**src/rtl/mem_stage_lsu.sv**
```systemverilog
// MEM-stage load/store unit: turns EX/MEM instructions into req/ack data-memory accesses and registers one MEM/WB beat.
// Latency: non-memory ops 1 cycle; memory ops issue cycle + BUSY cycles until ack/timeout + 1 DONE cycle.
// Backpressure: stall holds upstream while an aligned access is issuing or outstanding; bus side waits on mem_ack.
module mem_stage_lsu #(
    parameter logic [1:0] LOAD_SEL = 2'b01,
    parameter int         TIMEOUT  = 16
) (
    input  logic        clk,
    input  logic        rst,
    input  logic        in_running,
    input  logic        in_WEn,
    input  logic        in_RFWr,
    input  logic [1:0]  in_WDSel,
    input  logic [31:0] in_pc4,
    input  logic [31:0] in_C,
    input  logic [31:0] in_rD2,
    input  logic [31:0] in_wR,
    input  logic [31:0] in_ext,
    output logic        stall,
    output logic        mem_req,
    output logic        mem_we,
    output logic [31:0] mem_addr,
    output logic [31:0] mem_wdata,
    input  logic        mem_ack,
    input  logic [31:0] mem_rdata,
    output logic        out_running,
    output logic        out_RFWr,
    output logic [1:0]  out_WDSel,
    output logic [31:0] out_pc4,
    output logic [31:0] out_C,
    output logic [31:0] out_wR,
    output logic [31:0] out_ext,
    output logic [31:0] out_rdata,
    output logic        err_timeout,
    output logic        err_misalign
);

    localparam int CW = $clog2(TIMEOUT + 1);

    typedef enum logic [1:0] {
        S_IDLE = 2'd0,
        S_BUSY = 2'd1,
        S_DONE = 2'd2
    } state_t;

    state_t        state_q, state_d;
    logic [CW-1:0] cnt_q, cnt_d;
    logic [CW-1:0] cnt_inc;

    logic          mem_req_q, mem_req_d;
    logic          mem_we_q, mem_we_d;
    logic [31:0]   mem_addr_q, mem_addr_d;
    logic [31:0]   mem_wdata_q, mem_wdata_d;

    // Sidebands of the instruction that owns the outstanding access
    logic          lat_RFWr_q, lat_RFWr_d;
    logic [1:0]    lat_WDSel_q, lat_WDSel_d;
    logic [31:0]   lat_pc4_q, lat_pc4_d;
    logic [31:0]   lat_C_q, lat_C_d;
    logic [31:0]   lat_wR_q, lat_wR_d;
    logic [31:0]   lat_ext_q, lat_ext_d;

    logic          out_running_q, out_running_d;
    logic          out_RFWr_q, out_RFWr_d;
    logic [1:0]    out_WDSel_q, out_WDSel_d;
    logic [31:0]   out_pc4_q, out_pc4_d;
    logic [31:0]   out_C_q, out_C_d;
    logic [31:0]   out_wR_q, out_wR_d;
    logic [31:0]   out_ext_q, out_ext_d;
    logic [31:0]   out_rdata_q, out_rdata_d;
    logic          err_timeout_q, err_timeout_d;
    logic          err_misalign_q, err_misalign_d;

    logic          mem_op;
    logic          aligned;

    // Decode the incoming instruction and derive the upstream hold
    always_comb begin
        mem_op  = in_running & (in_WEn | (in_WDSel == LOAD_SEL));
        aligned = (in_C[1:0] == 2'b00);
        stall   = ((state_q == S_IDLE) & mem_op & aligned) | (state_q == S_BUSY);
    end

    // Next-state and next-output computation for the IDLE/BUSY/DONE access sequence
    always_comb begin
        state_d        = state_q;
        cnt_d          = cnt_q;
        cnt_inc        = cnt_q + CW'(1);
        mem_req_d      = mem_req_q;
        mem_we_d       = mem_we_q;
        mem_addr_d     = mem_addr_q;
        mem_wdata_d    = mem_wdata_q;
        lat_RFWr_d     = lat_RFWr_q;
        lat_WDSel_d    = lat_WDSel_q;
        lat_pc4_d      = lat_pc4_q;
        lat_C_d        = lat_C_q;
        lat_wR_d       = lat_wR_q;
        lat_ext_d      = lat_ext_q;
        out_running_d  = out_running_q;
        out_RFWr_d     = out_RFWr_q;
        out_WDSel_d    = out_WDSel_q;
        out_pc4_d      = out_pc4_q;
        out_C_d        = out_C_q;
        out_wR_d       = out_wR_q;
        out_ext_d      = out_ext_q;
        out_rdata_d    = out_rdata_q;
        err_timeout_d  = err_timeout_q;
        err_misalign_d = 1'b0;

        case (state_q)
            S_IDLE: begin
                if (mem_op && aligned) begin
                    // Issue: a store wins over a load when both are flagged
                    state_d       = S_BUSY;
                    cnt_d         = '0;
                    mem_req_d     = 1'b1;
                    mem_we_d      = in_WEn;
                    mem_addr_d    = in_C;
                    mem_wdata_d   = in_rD2;
                    out_running_d = 1'b0;
                    lat_RFWr_d    = in_RFWr;
                    lat_WDSel_d   = in_WDSel;
                    lat_pc4_d     = in_pc4;
                    lat_C_d       = in_C;
                    lat_wR_d      = in_wR;
                    lat_ext_d     = in_ext;
                end else begin
                    // Pass-through; a misaligned access is squashed to a no-write beat
                    out_running_d = in_running;
                    out_RFWr_d    = in_RFWr & ~mem_op;
                    out_WDSel_d   = in_WDSel;
                    out_pc4_d     = in_pc4;
                    out_C_d       = in_C;
                    out_wR_d      = in_wR;
                    out_ext_d     = in_ext;
                    out_rdata_d   = '0;
                    err_misalign_d = mem_op;
                end
            end
            S_BUSY: begin
                cnt_d = cnt_inc;
                if (mem_ack || (cnt_inc == CW'(TIMEOUT))) begin
                    state_d       = S_DONE;
                    mem_req_d     = 1'b0;
                    out_running_d = 1'b1;
                    out_WDSel_d   = lat_WDSel_q;
                    out_pc4_d     = lat_pc4_q;
                    out_C_d       = lat_C_q;
                    out_wR_d      = lat_wR_q;
                    out_ext_d     = lat_ext_q;
                    if (mem_ack) begin
                        out_RFWr_d  = lat_RFWr_q;
                        out_rdata_d = mem_we_q ? 32'd0 : mem_rdata;
                    end else begin
                        // Abandoned access must not write the register file
                        out_RFWr_d    = 1'b0;
                        out_rdata_d   = '0;
                        err_timeout_d = 1'b1;
                    end
                end
            end
            S_DONE: begin
                // Upstream advances this cycle; its inputs are the retiring instruction
                state_d       = S_IDLE;
                out_running_d = 1'b0;
            end
            default: begin
                state_d = S_IDLE;
            end
        endcase
    end

    // State registers with synchronous reset clearing every output
    always_ff @(posedge clk) begin
        if (rst) begin
            state_q        <= S_IDLE;
            cnt_q          <= '0;
            mem_req_q      <= 1'b0;
            mem_we_q       <= 1'b0;
            mem_addr_q     <= '0;
            mem_wdata_q    <= '0;
            lat_RFWr_q     <= 1'b0;
            lat_WDSel_q    <= '0;
            lat_pc4_q      <= '0;
            lat_C_q        <= '0;
            lat_wR_q       <= '0;
            lat_ext_q      <= '0;
            out_running_q  <= 1'b0;
            out_RFWr_q     <= 1'b0;
            out_WDSel_q    <= '0;
            out_pc4_q      <= '0;
            out_C_q        <= '0;
            out_wR_q       <= '0;
            out_ext_q      <= '0;
            out_rdata_q    <= '0;
            err_timeout_q  <= 1'b0;
            err_misalign_q <= 1'b0;
        end else begin
            state_q        <= state_d;
            cnt_q          <= cnt_d;
            mem_req_q      <= mem_req_d;
            mem_we_q       <= mem_we_d;
            mem_addr_q     <= mem_addr_d;
            mem_wdata_q    <= mem_wdata_d;
            lat_RFWr_q     <= lat_RFWr_d;
            lat_WDSel_q    <= lat_WDSel_d;
            lat_pc4_q      <= lat_pc4_d;
            lat_C_q        <= lat_C_d;
            lat_wR_q       <= lat_wR_d;
            lat_ext_q      <= lat_ext_d;
            out_running_q  <= out_running_d;
            out_RFWr_q     <= out_RFWr_d;
            out_WDSel_q    <= out_WDSel_d;
            out_pc4_q      <= out_pc4_d;
            out_C_q        <= out_C_d;
            out_wR_q       <= out_wR_d;
            out_ext_q      <= out_ext_d;
            out_rdata_q    <= out_rdata_d;
            err_timeout_q  <= err_timeout_d;
            err_misalign_q <= err_misalign_d;
        end
    end

    assign mem_req      = mem_req_q;
    assign mem_we       = mem_we_q;
    assign mem_addr     = mem_addr_q;
    assign mem_wdata    = mem_wdata_q;
    assign out_running  = out_running_q;
    assign out_RFWr     = out_RFWr_q;
    assign out_WDSel    = out_WDSel_q;
    assign out_pc4      = out_pc4_q;
    assign out_C        = out_C_q;
    assign out_wR       = out_wR_q;
    assign out_ext      = out_ext_q;
    assign out_rdata    = out_rdata_q;
    assign err_timeout  = err_timeout_q;
    assign err_misalign = err_misalign_q;

endmodule

```
**config.mk**
```make
export PLATFORM = asap7
export DESIGN_NAME = mem_stage_lsu
export DESIGN_NICKNAME = d
export VERILOG_FILES = /design/src/rtl/mem_stage_lsu.sv
export SDC_FILE = /design/constraint.sdc
export NUM_CORES = 1
export LEC_CHECK = 0
export ABC_AREA = 1
export BUFFER_PORTS_ARGS = -buffer_cell BUFx4_ASAP7_75t_R
export CORE_ASPECT_RATIO = 0.5
export CORE_MARGIN = 1
export CORE_UTILIZATION = 60
export CORNER = BC
export DETAILED_ROUTE_END_ITERATION = 10
export PLACE_DENSITY = 0.91
export SYNTH_ARGS = -nofsm -noshare
export SYNTH_HDL_FRONTEND = slang
export SYNTH_SLANG_ARGS = --single-unit
```
**constraint.sdc**
```tcl
# times in ps, capacitances in fF
create_clock -name clk -period 480 [get_ports clk]
set_input_delay 0 -clock clk [delete_from_list [all_inputs] [get_ports clk]]
set_output_delay 0 -clock clk [all_outputs]
set_load 10 [all_outputs]
```
==> impl_metrics.tcl, run 1 <==
set metrics [dict create \
    tns_ps 0 \
    synth_area_leaders "DFFHQNx1 38%, NOR2x1 8.7%, NAND3x1 8.3%, NAND2x1 8.0%, AOI21x1 7.7%" \
    critPathRequiredTime_ps 538 \
    clkLatencyLatePin_ps 71 \
    synthTopCellsByCount "340 x INVx1, 338 x DFFHQNx1, 260 x NOR2x1" \
    drc 0 \
    outcome "finished with violations" \
    cp-startpoint "state_q[1]" \
    rsz0062_at_grt "false" \
    ant_nets 0 \
    first_pass_iters 4 \
    hpwl_microns 3850 \
    cellPowerDensity_mw_per_mm2 7050 \
    slew_viol_final 0 \
    core_sq_um 431 \
    synth_top_cell_area_share 0.376 \
    synthMostInstantiatedCell "INVx1" \
    ys_warn_count 1 \
    seqPwrFrac 0.442 \
    grt_max_degree 101 \
    holdBufCountCts 524 \
    grt_usage 0.150 \
    antenna-diode-count 0 \
    syn_avg_cell_area_sq_um 0.122 \
    htree_levels 1 \
    cp_top_family "buffers and inverters" \
    start_util 0.609 \
    fillCellCount 1297 \
    period_minus_slack_ps 344 \
    grt_first_pass_wirelength_microns 10400 \
    worstRegToRegCells 9 \
    netlist_area_sq_um 262 \
    die_x_microns 31.6 \
    leakage_uw 0.233 \
    reg2reg_from "state_q[1]" \
    ys.flop_type "DFFHQNx1" \
    path_buf_inv 4 \
    clkPwrFrac 0.272 \
    synth.net_count 2347 \
    hold_viol 9 \
    syn_to_final_growth_pct 41.4 \
    p_sw_uw 840 \
    grt_pass1_vias 21000 \
    drt_iter0_markers 484 \
    clockBufferDepth 3 \
    slowest_delay_ps 69 \
    max_slew_margin 0.331 \
    p_comb_frac 0.286 \
    routed_wl_microns 8500 \
    cts_tree "done" \
    globalplace.congestion 0.572 \
    clk_root_buffer_cell "BUFx8" \
    final_cell_area_sq_um 371 \
    synth_seq_cells 338 \
    internal_power_uw 1770 \
    crit_path_end "out_rdata[14]" \
    cp_max_fo 35 \
    p_sw_frac 0.321 \
    finalCritPeriodShare 0.717 \
    placementRows 54 \
    worst_pin_slew_ps 214 \
    path_depth 9 \
    dpl-instance-area_sq_um 300 \
    async_flop_share 0 \
    fin_nets 3549 \
    die_y_microns 16.8 \
    crit_slowest_cell "NAND2x2" \
    clk_pin_slew_worst_paths_ps 29 \
    synth_cell_types 22 \
    crit_type "flip-flop to flip-flop" \
    synthCells 2147 \
    min_path_type "input port to flip-flop" \
    postCtsSetupRepairBufs 0 \
    start_kind "flip-flop" \
    maxCapViolCount 0 \
    rrSetupSlack_ps 136 \
    cts-resized-gates 0 \
    wl_per_cell_microns 2.44 \
    fin_hold_ws_ps -3.74 \
    drive_gt1_frac 0.416 \
    arrival_ps 403 \
    ir_worst_vdd_v 0.00554 \
    die-area_sq_um 530 \
    vias 25100 \
    io_buffer_count 432 \
    setup_viol_count_final 0 \
    seq_area_frac_synth 0.376 \
    violations "hold timing" \
    finClkSkew_ps 6.72 \
    worstSetupEndpointType "flip-flop" \
    post-route-util 0.861 \
    fmax_mhz 2910 \
    cts_buffers 17 \
    vias_per_cell 7.18 \
    grt_overflow_total 0 \
    clkSinkCount 338 \
    ios 433 \
    timing.rr.end "out_rdata[14]" \
    synth.largest_area_cell "DFFHQNx1" \
    critical_path.cell_chain "INVx4 -> NOR3x2 -> BUFx2 -> OAI21x1 -> NAND2x2 -> BUFx6f -> OAI21x1 -> AOI21x1 -> BUFx2" \
]
## how the worst min path moves through the flow
| stage | start | to | slack, ps | cells after the start |
|---|---|---|---|---|
| 3_5_place_dp | in_rD2[22] | mem_wdata[22] | 22 | 3 |
| 5_1_grt | in_C[27] | out_C[27] | -5 | 6 |
| 6_report | in_C[27] | out_C[27] | -4 | 6 |
| 4_1_cts | in_ext[24] | lat_ext_q[24] | -42 | 4 |
| 3_3_place_gp | in_rD2[11] | mem_wdata[11] | 22 | 3 |
| 2_1_floorplan | in_C[2] | lat_C_q[2] | 4 | 2 |
## tightest hold or removal path, delay by kind of cell
kind	cells	cell delay, ps
buffers and inverters	3	42
AO/OA/AOI/OAI	2	24
AND/OR/NAND/NOR	1	13
## through the flow
stage | setup slack (ps) | hold WS [ps] | std cells | total power (uW)
2_1_floorplan | 292 | 4.41 | 2147 | 1620
4_1_cts | 175 | -42.1 | 3124 | 2510
5_1_grt | 129 | -4.61 | 3491 | 2650
3_3_place_gp | 195 | 22.2 | 2575 | 1770
3_5_place_dp | 191 | 22.4 | 2575 | 1780
6_report | 136 | -3.74 | 3491 | 2610
## placed cells by master (no fill, tap or decap), drive strengths merged
master,Yosys,routed
BUF,172,1376
OAI21,173,173
AOI21,173,173
NAND3,136,136
AND3,104,104
INV,344,348
AND2,3,3
AO21,199,199
DFFHQN,338,338
NAND2,241,241
NOR3,1,1
NOR2,262,262
OA21,1,1
## kinds of logic (layout without fill, tap and decap cells)
logic type	Yosys count	after routing	share of synthesized area
DFF	338	338	0.376
AOI/OAI and AO/OA	546	546	0.221
buffers and inverters	516	1724	0.114
and+or+nand+nor	747	747	0.289
## state kept, by name, indices dropped and copies added, names as in the netlist, 5 cells and up
register / flops
out_wR: 32
out_ext: 32
lat_wR_q: 32
lat_ext_q: 32
cnt_q: 5
lat_pc4_q: 32
mem_wdata: 32
out_pc4: 32
out_rdata: 32
lat_C_q: 32
out_C: 32
## final cells by class
type | instances | area (sq um) | share of cell area
Timing Repair Buffer | 1355 | 113 | 0.306
Inverter | 344 | 15.1 | 0.0409
Sequential cell | 338 | 98.6 | 0.266
Clock inverter | 4 | 0.350 | 0.000944
Multi-Input combinational cell | 1293 | 134 | 0.361
Clock buffer | 21 | 5.47 | 0.0148
Tap cell | 136 | 3.97 | 0.0107
## power groups by stage
stage	Sequential, uW	Clock (uW)	Combinational [uW]
global placement	1190	0	585
floorplan	1190	0	429
finish	1160	711	748
CTS	1160	693	660
detailed placement	1190	0	588
global route	1160	728	762
## routing by layer
metal | vias to the layer above | wire length, microns | share of wire | track usage
M1 | 9118 | - | - | -
M2 | 13000 | 2200 | 0.26 | 0.272
M3 | 2288 | 4690 | 0.55 | 0.344
M4 | 683 | 818 | 0.096 | 0.0286
M5 | 2 | 788 | 0.093 | 0.0807
M6 | 2 | 0 | 0 | 0
M7 | - | 6 | 0.00071 | 0.00139
Power figures use the tool's default switching activity.
==> inputs of run 2 (changes only) <==
--- a/config.mk
+++ b/config.mk
@@ -9,10 +9,10 @@
 export BUFFER_PORTS_ARGS = -buffer_cell BUFx4_ASAP7_75t_R
 export CORE_ASPECT_RATIO = 0.5
 export CORE_MARGIN = 1
-export CORE_UTILIZATION = 60
+export CORE_UTILIZATION = 56
 export CORNER = BC
 export DETAILED_ROUTE_END_ITERATION = 10
-export PLACE_DENSITY = 0.91
+export PLACE_DENSITY = 0.86
 export SYNTH_ARGS = -nofsm -noshare
 export SYNTH_HDL_FRONTEND = slang
 export SYNTH_SLANG_ARGS = --single-unit
==> constraint.sdc (replaced) <==
# times in ps, capacitances in fF
create_clock -name clk -period 328 [get_ports clk]
set_input_delay 0 -clock clk [delete_from_list [all_inputs] [get_ports clk]]
set_output_delay 0 -clock clk [all_outputs]
set_load 10 [all_outputs]
==> impl_metrics.tcl, run 2 (synthesis gave the netlist of run 1 again) <==
set metrics [dict create \
    htree_levels 1 \
    fin_hold_ws_ps -0.984 \
    setup_viol_count_final 0 \
    crit_slowest_cell "DFFHQNx1" \
    fillCellCount 1494 \
    p_comb_frac 0.282 \
    grt_max_degree 67 \
    post-route-util 0.811 \
    grt_usage 0.140 \
    critical_path.cell_chain "INVx4 -> NOR2x1 -> AND3x1 -> BUFx3 -> NAND2x1 -> BUFx2 -> AOI21x1 -> BUFx2" \
    die_x_microns 32.6 \
    cp_max_fo 13 \
    hold_viol 2 \
    clkPwrFrac 0.283 \
    grt_pass1_vias 20900 \
    globalplace.congestion 0.569 \
    internal_power_uw 2650 \
    crit_type "flip-flop to flip-flop" \
    drive_gt1_frac 0.422 \
    outcome "finished with violations" \
    dpl-instance-area_sq_um 302 \
    layout_commonest_cell "BUFx2" \
    antenna-diode-count 0 \
    wl_per_cell_microns 2.23 \
    vias 24200 \
    clkLatencyLatePin_ps 66 \
    cts_buffers 17 \
    postCtsSetupRepairBufs 0 \
    seqPwrFrac 0.435 \
    fmax_mhz 3580 \
    cpMostUsedCell "BUFx2" \
    path_buf_inv 4 \
    clockBufferDepth 3 \
    final_cell_mix "907 x BUFx2, 431 x BUFx4, 339 x INVx1, 338 x DFFHQNx1, 259 x NOR2x1" \
    clk_root_buffer_cell "BUFx8" \
    fin_total_pwr_uw 3890 \
    drt_iter0_markers 489 \
    dp_slack_ps 81.2 \
    arrival_ps 338 \
    grt_overflow_total 0 \
    cellPowerDensity_mw_per_mm2 10400 \
    drc 0 \
    ios 433 \
    clkSinkCount 338 \
    leakage_uw 0.237 \
    placementRows 56 \
    finClkSkew_ps 7.00 \
    first_pass_iters 6 \
    start_util 0.567 \
    p_sw_frac 0.318 \
    die_y_microns 17.3 \
    period_minus_slack_ps 280 \
    io_buffer_count 432 \
    tns_ps 0 \
    grt_first_pass_wirelength_microns 10400 \
    timing.final.ws_setup_ps 48.4 \
    ant_nets 0 \
    seqCellArea_sq_um 98.6 \
    core_sq_um 462 \
    multi_input_area_sq_um 134 \
    finalCritPeriodShare 0.852 \
    syn_to_final_growth_pct 42.9 \
    worst_pin_slew_ps 242 \
    rsz0062_at_grt "false" \
    vias_per_cell 6.84 \
    critPathRequiredTime_ps 386 \
    p_sw_uw 1240 \
    hpwl_microns 3990 \
    final_cell_area_sq_um 375 \
    slew_viol_final 0 \
    start_kind "flip-flop" \
    cp_top_family "buffers and inverters" \
    violations "hold timing" \
    die-area_sq_um 564 \
    max_slew_margin 0.245 \
    clk_pin_slew_worst_paths_ps 21 \
    worstSetupEndpointType "flip-flop" \
    slowest_delay_ps 66 \
    fin_nets 3581 \
    routed_wl_microns 7870 \
    maxCapViolCount 0 \
    cts_tree "done" \
    ir_worst_vdd_v 0.00741 \
    min_path_type "input port to flip-flop" \
]
[run 2: what timing repair did]
action	CTS	global route
resized for setup	0	0
hold buffers	526	379
endpoints found under the hold margin	334	202
[run 2: power by group through the flow]
stage / logic, uW / registers [uW] / clock network, uW
2_1_floorplan: 628 / 1740 / 0
3_3_place_gp: 862 / 1740 / 0
3_5_place_dp: 866 / 1740 / 0
4_1_cts: 974 / 1690 / 1080
5_1_grt: 1120 / 1690 / 1130
6_report: 1100 / 1690 / 1100
[run 2: metal layers]
layer | part of all wire | wire [microns] | global-route usage
M2 | 0.27 | 2160 | 0.258
M3 | 0.56 | 4400 | 0.325
M4 | 0.078 | 614 | 0.0233
M5 | 0.086 | 680 | 0.0700
M6 | 0 | 0 | 0
M7 | 0.0011 | 9 | 0
[run 2: worst reg2reg max path, stage delays in order (launching register included)]
cell      delay [ps]
DFFHQNx1          66
INVx4             21
NOR2x1            22
AND3x1            60
BUFx3             47
NAND2x1           12
BUFx2             16
AOI21x1            8
BUFx2             20
[run 2: metrics by stage]
stage	hold slack, ps	cells
after floorplan	4.41	2147
after global placement	18.9	2598
after detailed placement	19.2	2598
after CTS	-44.0	3153
after global routing	-1.78	3532
final	-0.984	3532
[run 2: worst paths after layout]
| check | startpoint | end | slack (ps) | cells past startpoint |
|---|---|---|---|---|
| setup / recovery | state_q[1] | out_rdata[20] | 48 | 8 |
| hold / removal | mem_rdata[31] | out_rdata[31] | -1 | 7 |
| hold reg to reg | out_pc4[5] | out_pc4[5] | 44 | 3 |
| setup reg to reg | state_q[1] | out_rdata[20] | 48 | 8 |
[run 2: final cells by class]
type | count | share of cell area
multi-input combinational | 1293 | 0.357
timing repair buffer | 1387 | 0.311
inverter | 344 | 0.0404
clock buffer | 22 | 0.0159
tap | 141 | 0.0110
sequential | 338 | 0.263
clock inverter | 7 | 0.00163
==> inputs of run 3 (changes only) <==
--- a/config.mk
+++ b/config.mk
@@ -9,10 +9,10 @@
 export BUFFER_PORTS_ARGS = -buffer_cell BUFx4_ASAP7_75t_R
 export CORE_ASPECT_RATIO = 0.5
 export CORE_MARGIN = 1
-export CORE_UTILIZATION = 56
+export CORE_UTILIZATION = 40
 export CORNER = BC
 export DETAILED_ROUTE_END_ITERATION = 10
-export PLACE_DENSITY = 0.86
+export PLACE_DENSITY = 0.67
 export SYNTH_ARGS = -nofsm -noshare
 export SYNTH_HDL_FRONTEND = slang
 export SYNTH_SLANG_ARGS = --single-unit
==> impl_metrics.tcl, run 3 (synthesis gave the netlist of run 1 again) <==
set metrics [dict create \
    seqCellArea_sq_um 98.6 \
    rrSetupSlack_ps 9 \
    fin_total_pwr_uw 4060 \
    drt_iter0_markers 287 \
    htree_levels 1 \
    io_buffer_count 432 \
    first_pass_iters 4 \
    clkSinkCount 338 \
    cts_tree "done" \
    multi_input_area_sq_um 134 \
    holdBufCountCts 536 \
    placementRows 66 \
    final_cell_area_sq_um 384 \
    drive_gt1_frac 0.437 \
    finalCritPeriodShare 0.973 \
    die_y_microns 20.1 \
    fin_nets 3668 \
    cp_max_fo 77 \
    fin_hold_ws_ps 0.651 \
    tns_ps 0 \
    wl_m2_microns 2200 \
    ir_worst_vdd_v 0.00486 \
    hpwl_microns 4390 \
    crit_slowest_cell "DFFHQNx1" \
    grt_overflow_total 0 \
    layout_commonest_cell "BUFx2" \
    critPathRequiredTime_ps 384 \
    cts-resized-gates 0 \
    grt_usage 0.0992 \
    final_cells 3645 \
    holdPathStages 7 \
    final_cell_mix "979 x BUFx2, 431 x BUFx4, 339 x INVx1, 338 x DFFHQNx1, 259 x NOR2x1" \
    die_x_microns 38.2 \
    fmax_mhz 3130 \
    setup_viol_count_final 0 \
    worst_pin_slew_ps 207 \
    globalplace.congestion 0.552 \
    max_slew_margin 0.353 \
    start_kind "flip-flop" \
    vias_per_cell 6.32 \
    critical_path.cell_chain "AND2x4 -> NAND3x2 -> BUFx24 -> NOR2x1 -> BUFx2 -> NOR2x1 -> BUFx2" \
    rsz0062_at_grt "false" \
    die-area_sq_um 768 \
    maxCapViolCount 0 \
    outcome "complete, no violations" \
    worstSetupEndpointType "flip-flop" \
    clk_root_buffer_cell "BUFx8" \
    dpl-instance-area_sq_um 305 \
    min_path_type "input port to flip-flop" \
    cellPowerDensity_mw_per_mm2 10600 \
    postCtsSetupRepairBufs 0 \
    arrival_ps 375 \
    core_sq_um 645 \
    dp.cells 2635 \
    route.m4.wl_microns 300 \
    antenna-diode-count 0 \
    vias 23000 \
    ios 433 \
    ant_nets 0 \
    crit_type "flip-flop to flip-flop" \
    clockBufferDepth 3 \
    worstRegToRegCells 7 \
    drc 0 \
    slowest_delay_ps 62 \
    grt_first_pass_wirelength_microns 10000 \
    period_minus_slack_ps 319 \
    hold_viol 0 \
    dr_wl_m3_microns 3950 \
    grt_pass1_vias 20200 \
    clk_pin_slew_worst_paths_ps 16 \
    slew_viol_final 0 \
    syn_to_final_growth_pct 46.6 \
    routed_wl_microns 6940 \
    wl_per_cell_microns 1.91 \
    clkLatencyLatePin_ps 69 \
    leakage_uw 0.246 \
    cts_buffers 18 \
    finClkSkew_ps 8.02 \
    grt_max_degree 78 \
    start_util 0.407 \
    fillCellCount 3018 \
]
-- run 3: cell types whose count changed in the layout (fill, tap and decap cells not counted) --
cell,before,now
BUFx2,907,979
BUFx3,25,37
BUFx12,1,5
BUFx24,3,6
BUFx16f,14,16
BUFx6f,24,22
INVx3,4,2
INVx5,2,0
BUFx4f,1,2
CKINVDCx12,0,1
INVx6,1,0
-- run 3: worst max-delay path, delay by kind of cell (launching register included) --
family                 cells  cell delay [ps]
buffers and inverters      3               71
flip-flops                 1               62
AND/OR/NAND/NOR            4              104
-- run 3: report_power, final --
| part | total [uW] | switching [uW] | internal [uW] | leakage [uW] |
|---|---|---|---|---|
| Clock | 1280 | 583 | 694 | 0.00820 |
| Sequential | 1690 | 40.4 | 1650 | 0.0550 |
| Combinational | 1100 | 600 | 499 | 0.183 |
-- run 3: area by class of cell --
| class | instances | share of cell area |
|---|---|---|
| flip-flops and latches | 338 | 0.256 |
| repair buffers | 1473 | 0.321 |
| multi-input cells | 1293 | 0.348 |
| well taps | 166 | 0.0126 |
| clock inverters | 3 | 0.00137 |
| clock buffers | 28 | 0.0206 |
| inverters | 344 | 0.0394 |
-- run 3: final timing paths --
path | from | end
hold reg to reg | out_C[17] | out_C[17]
setup reg to reg | state_q[1] | mem_wdata[23]
hold / removal | in_rD2[24] | mem_wdata[24]
setup / recovery | state_q[1] | mem_wdata[23]
-- run 3: through the flow --
step / util / setup slack (ps)
floorplan: - / 140
global placement: 0.472 / 83.9
detailed placement: 0.472 / 80.4
CTS: 0.546 / 63.5
global route: 0.596 / 19.6
finish: 0.596 / 8.73
-- run 3: layer usage --
metal	global-route usage	vias to the layer above	share of wire
M1	-	9361	-
M3	0.231	986	0.57
M5	0.0464	0	0.071
M2	0.186	12200	0.32
M4	0.0146	476	0.043
M6	0	0	0
M7	0	-	0
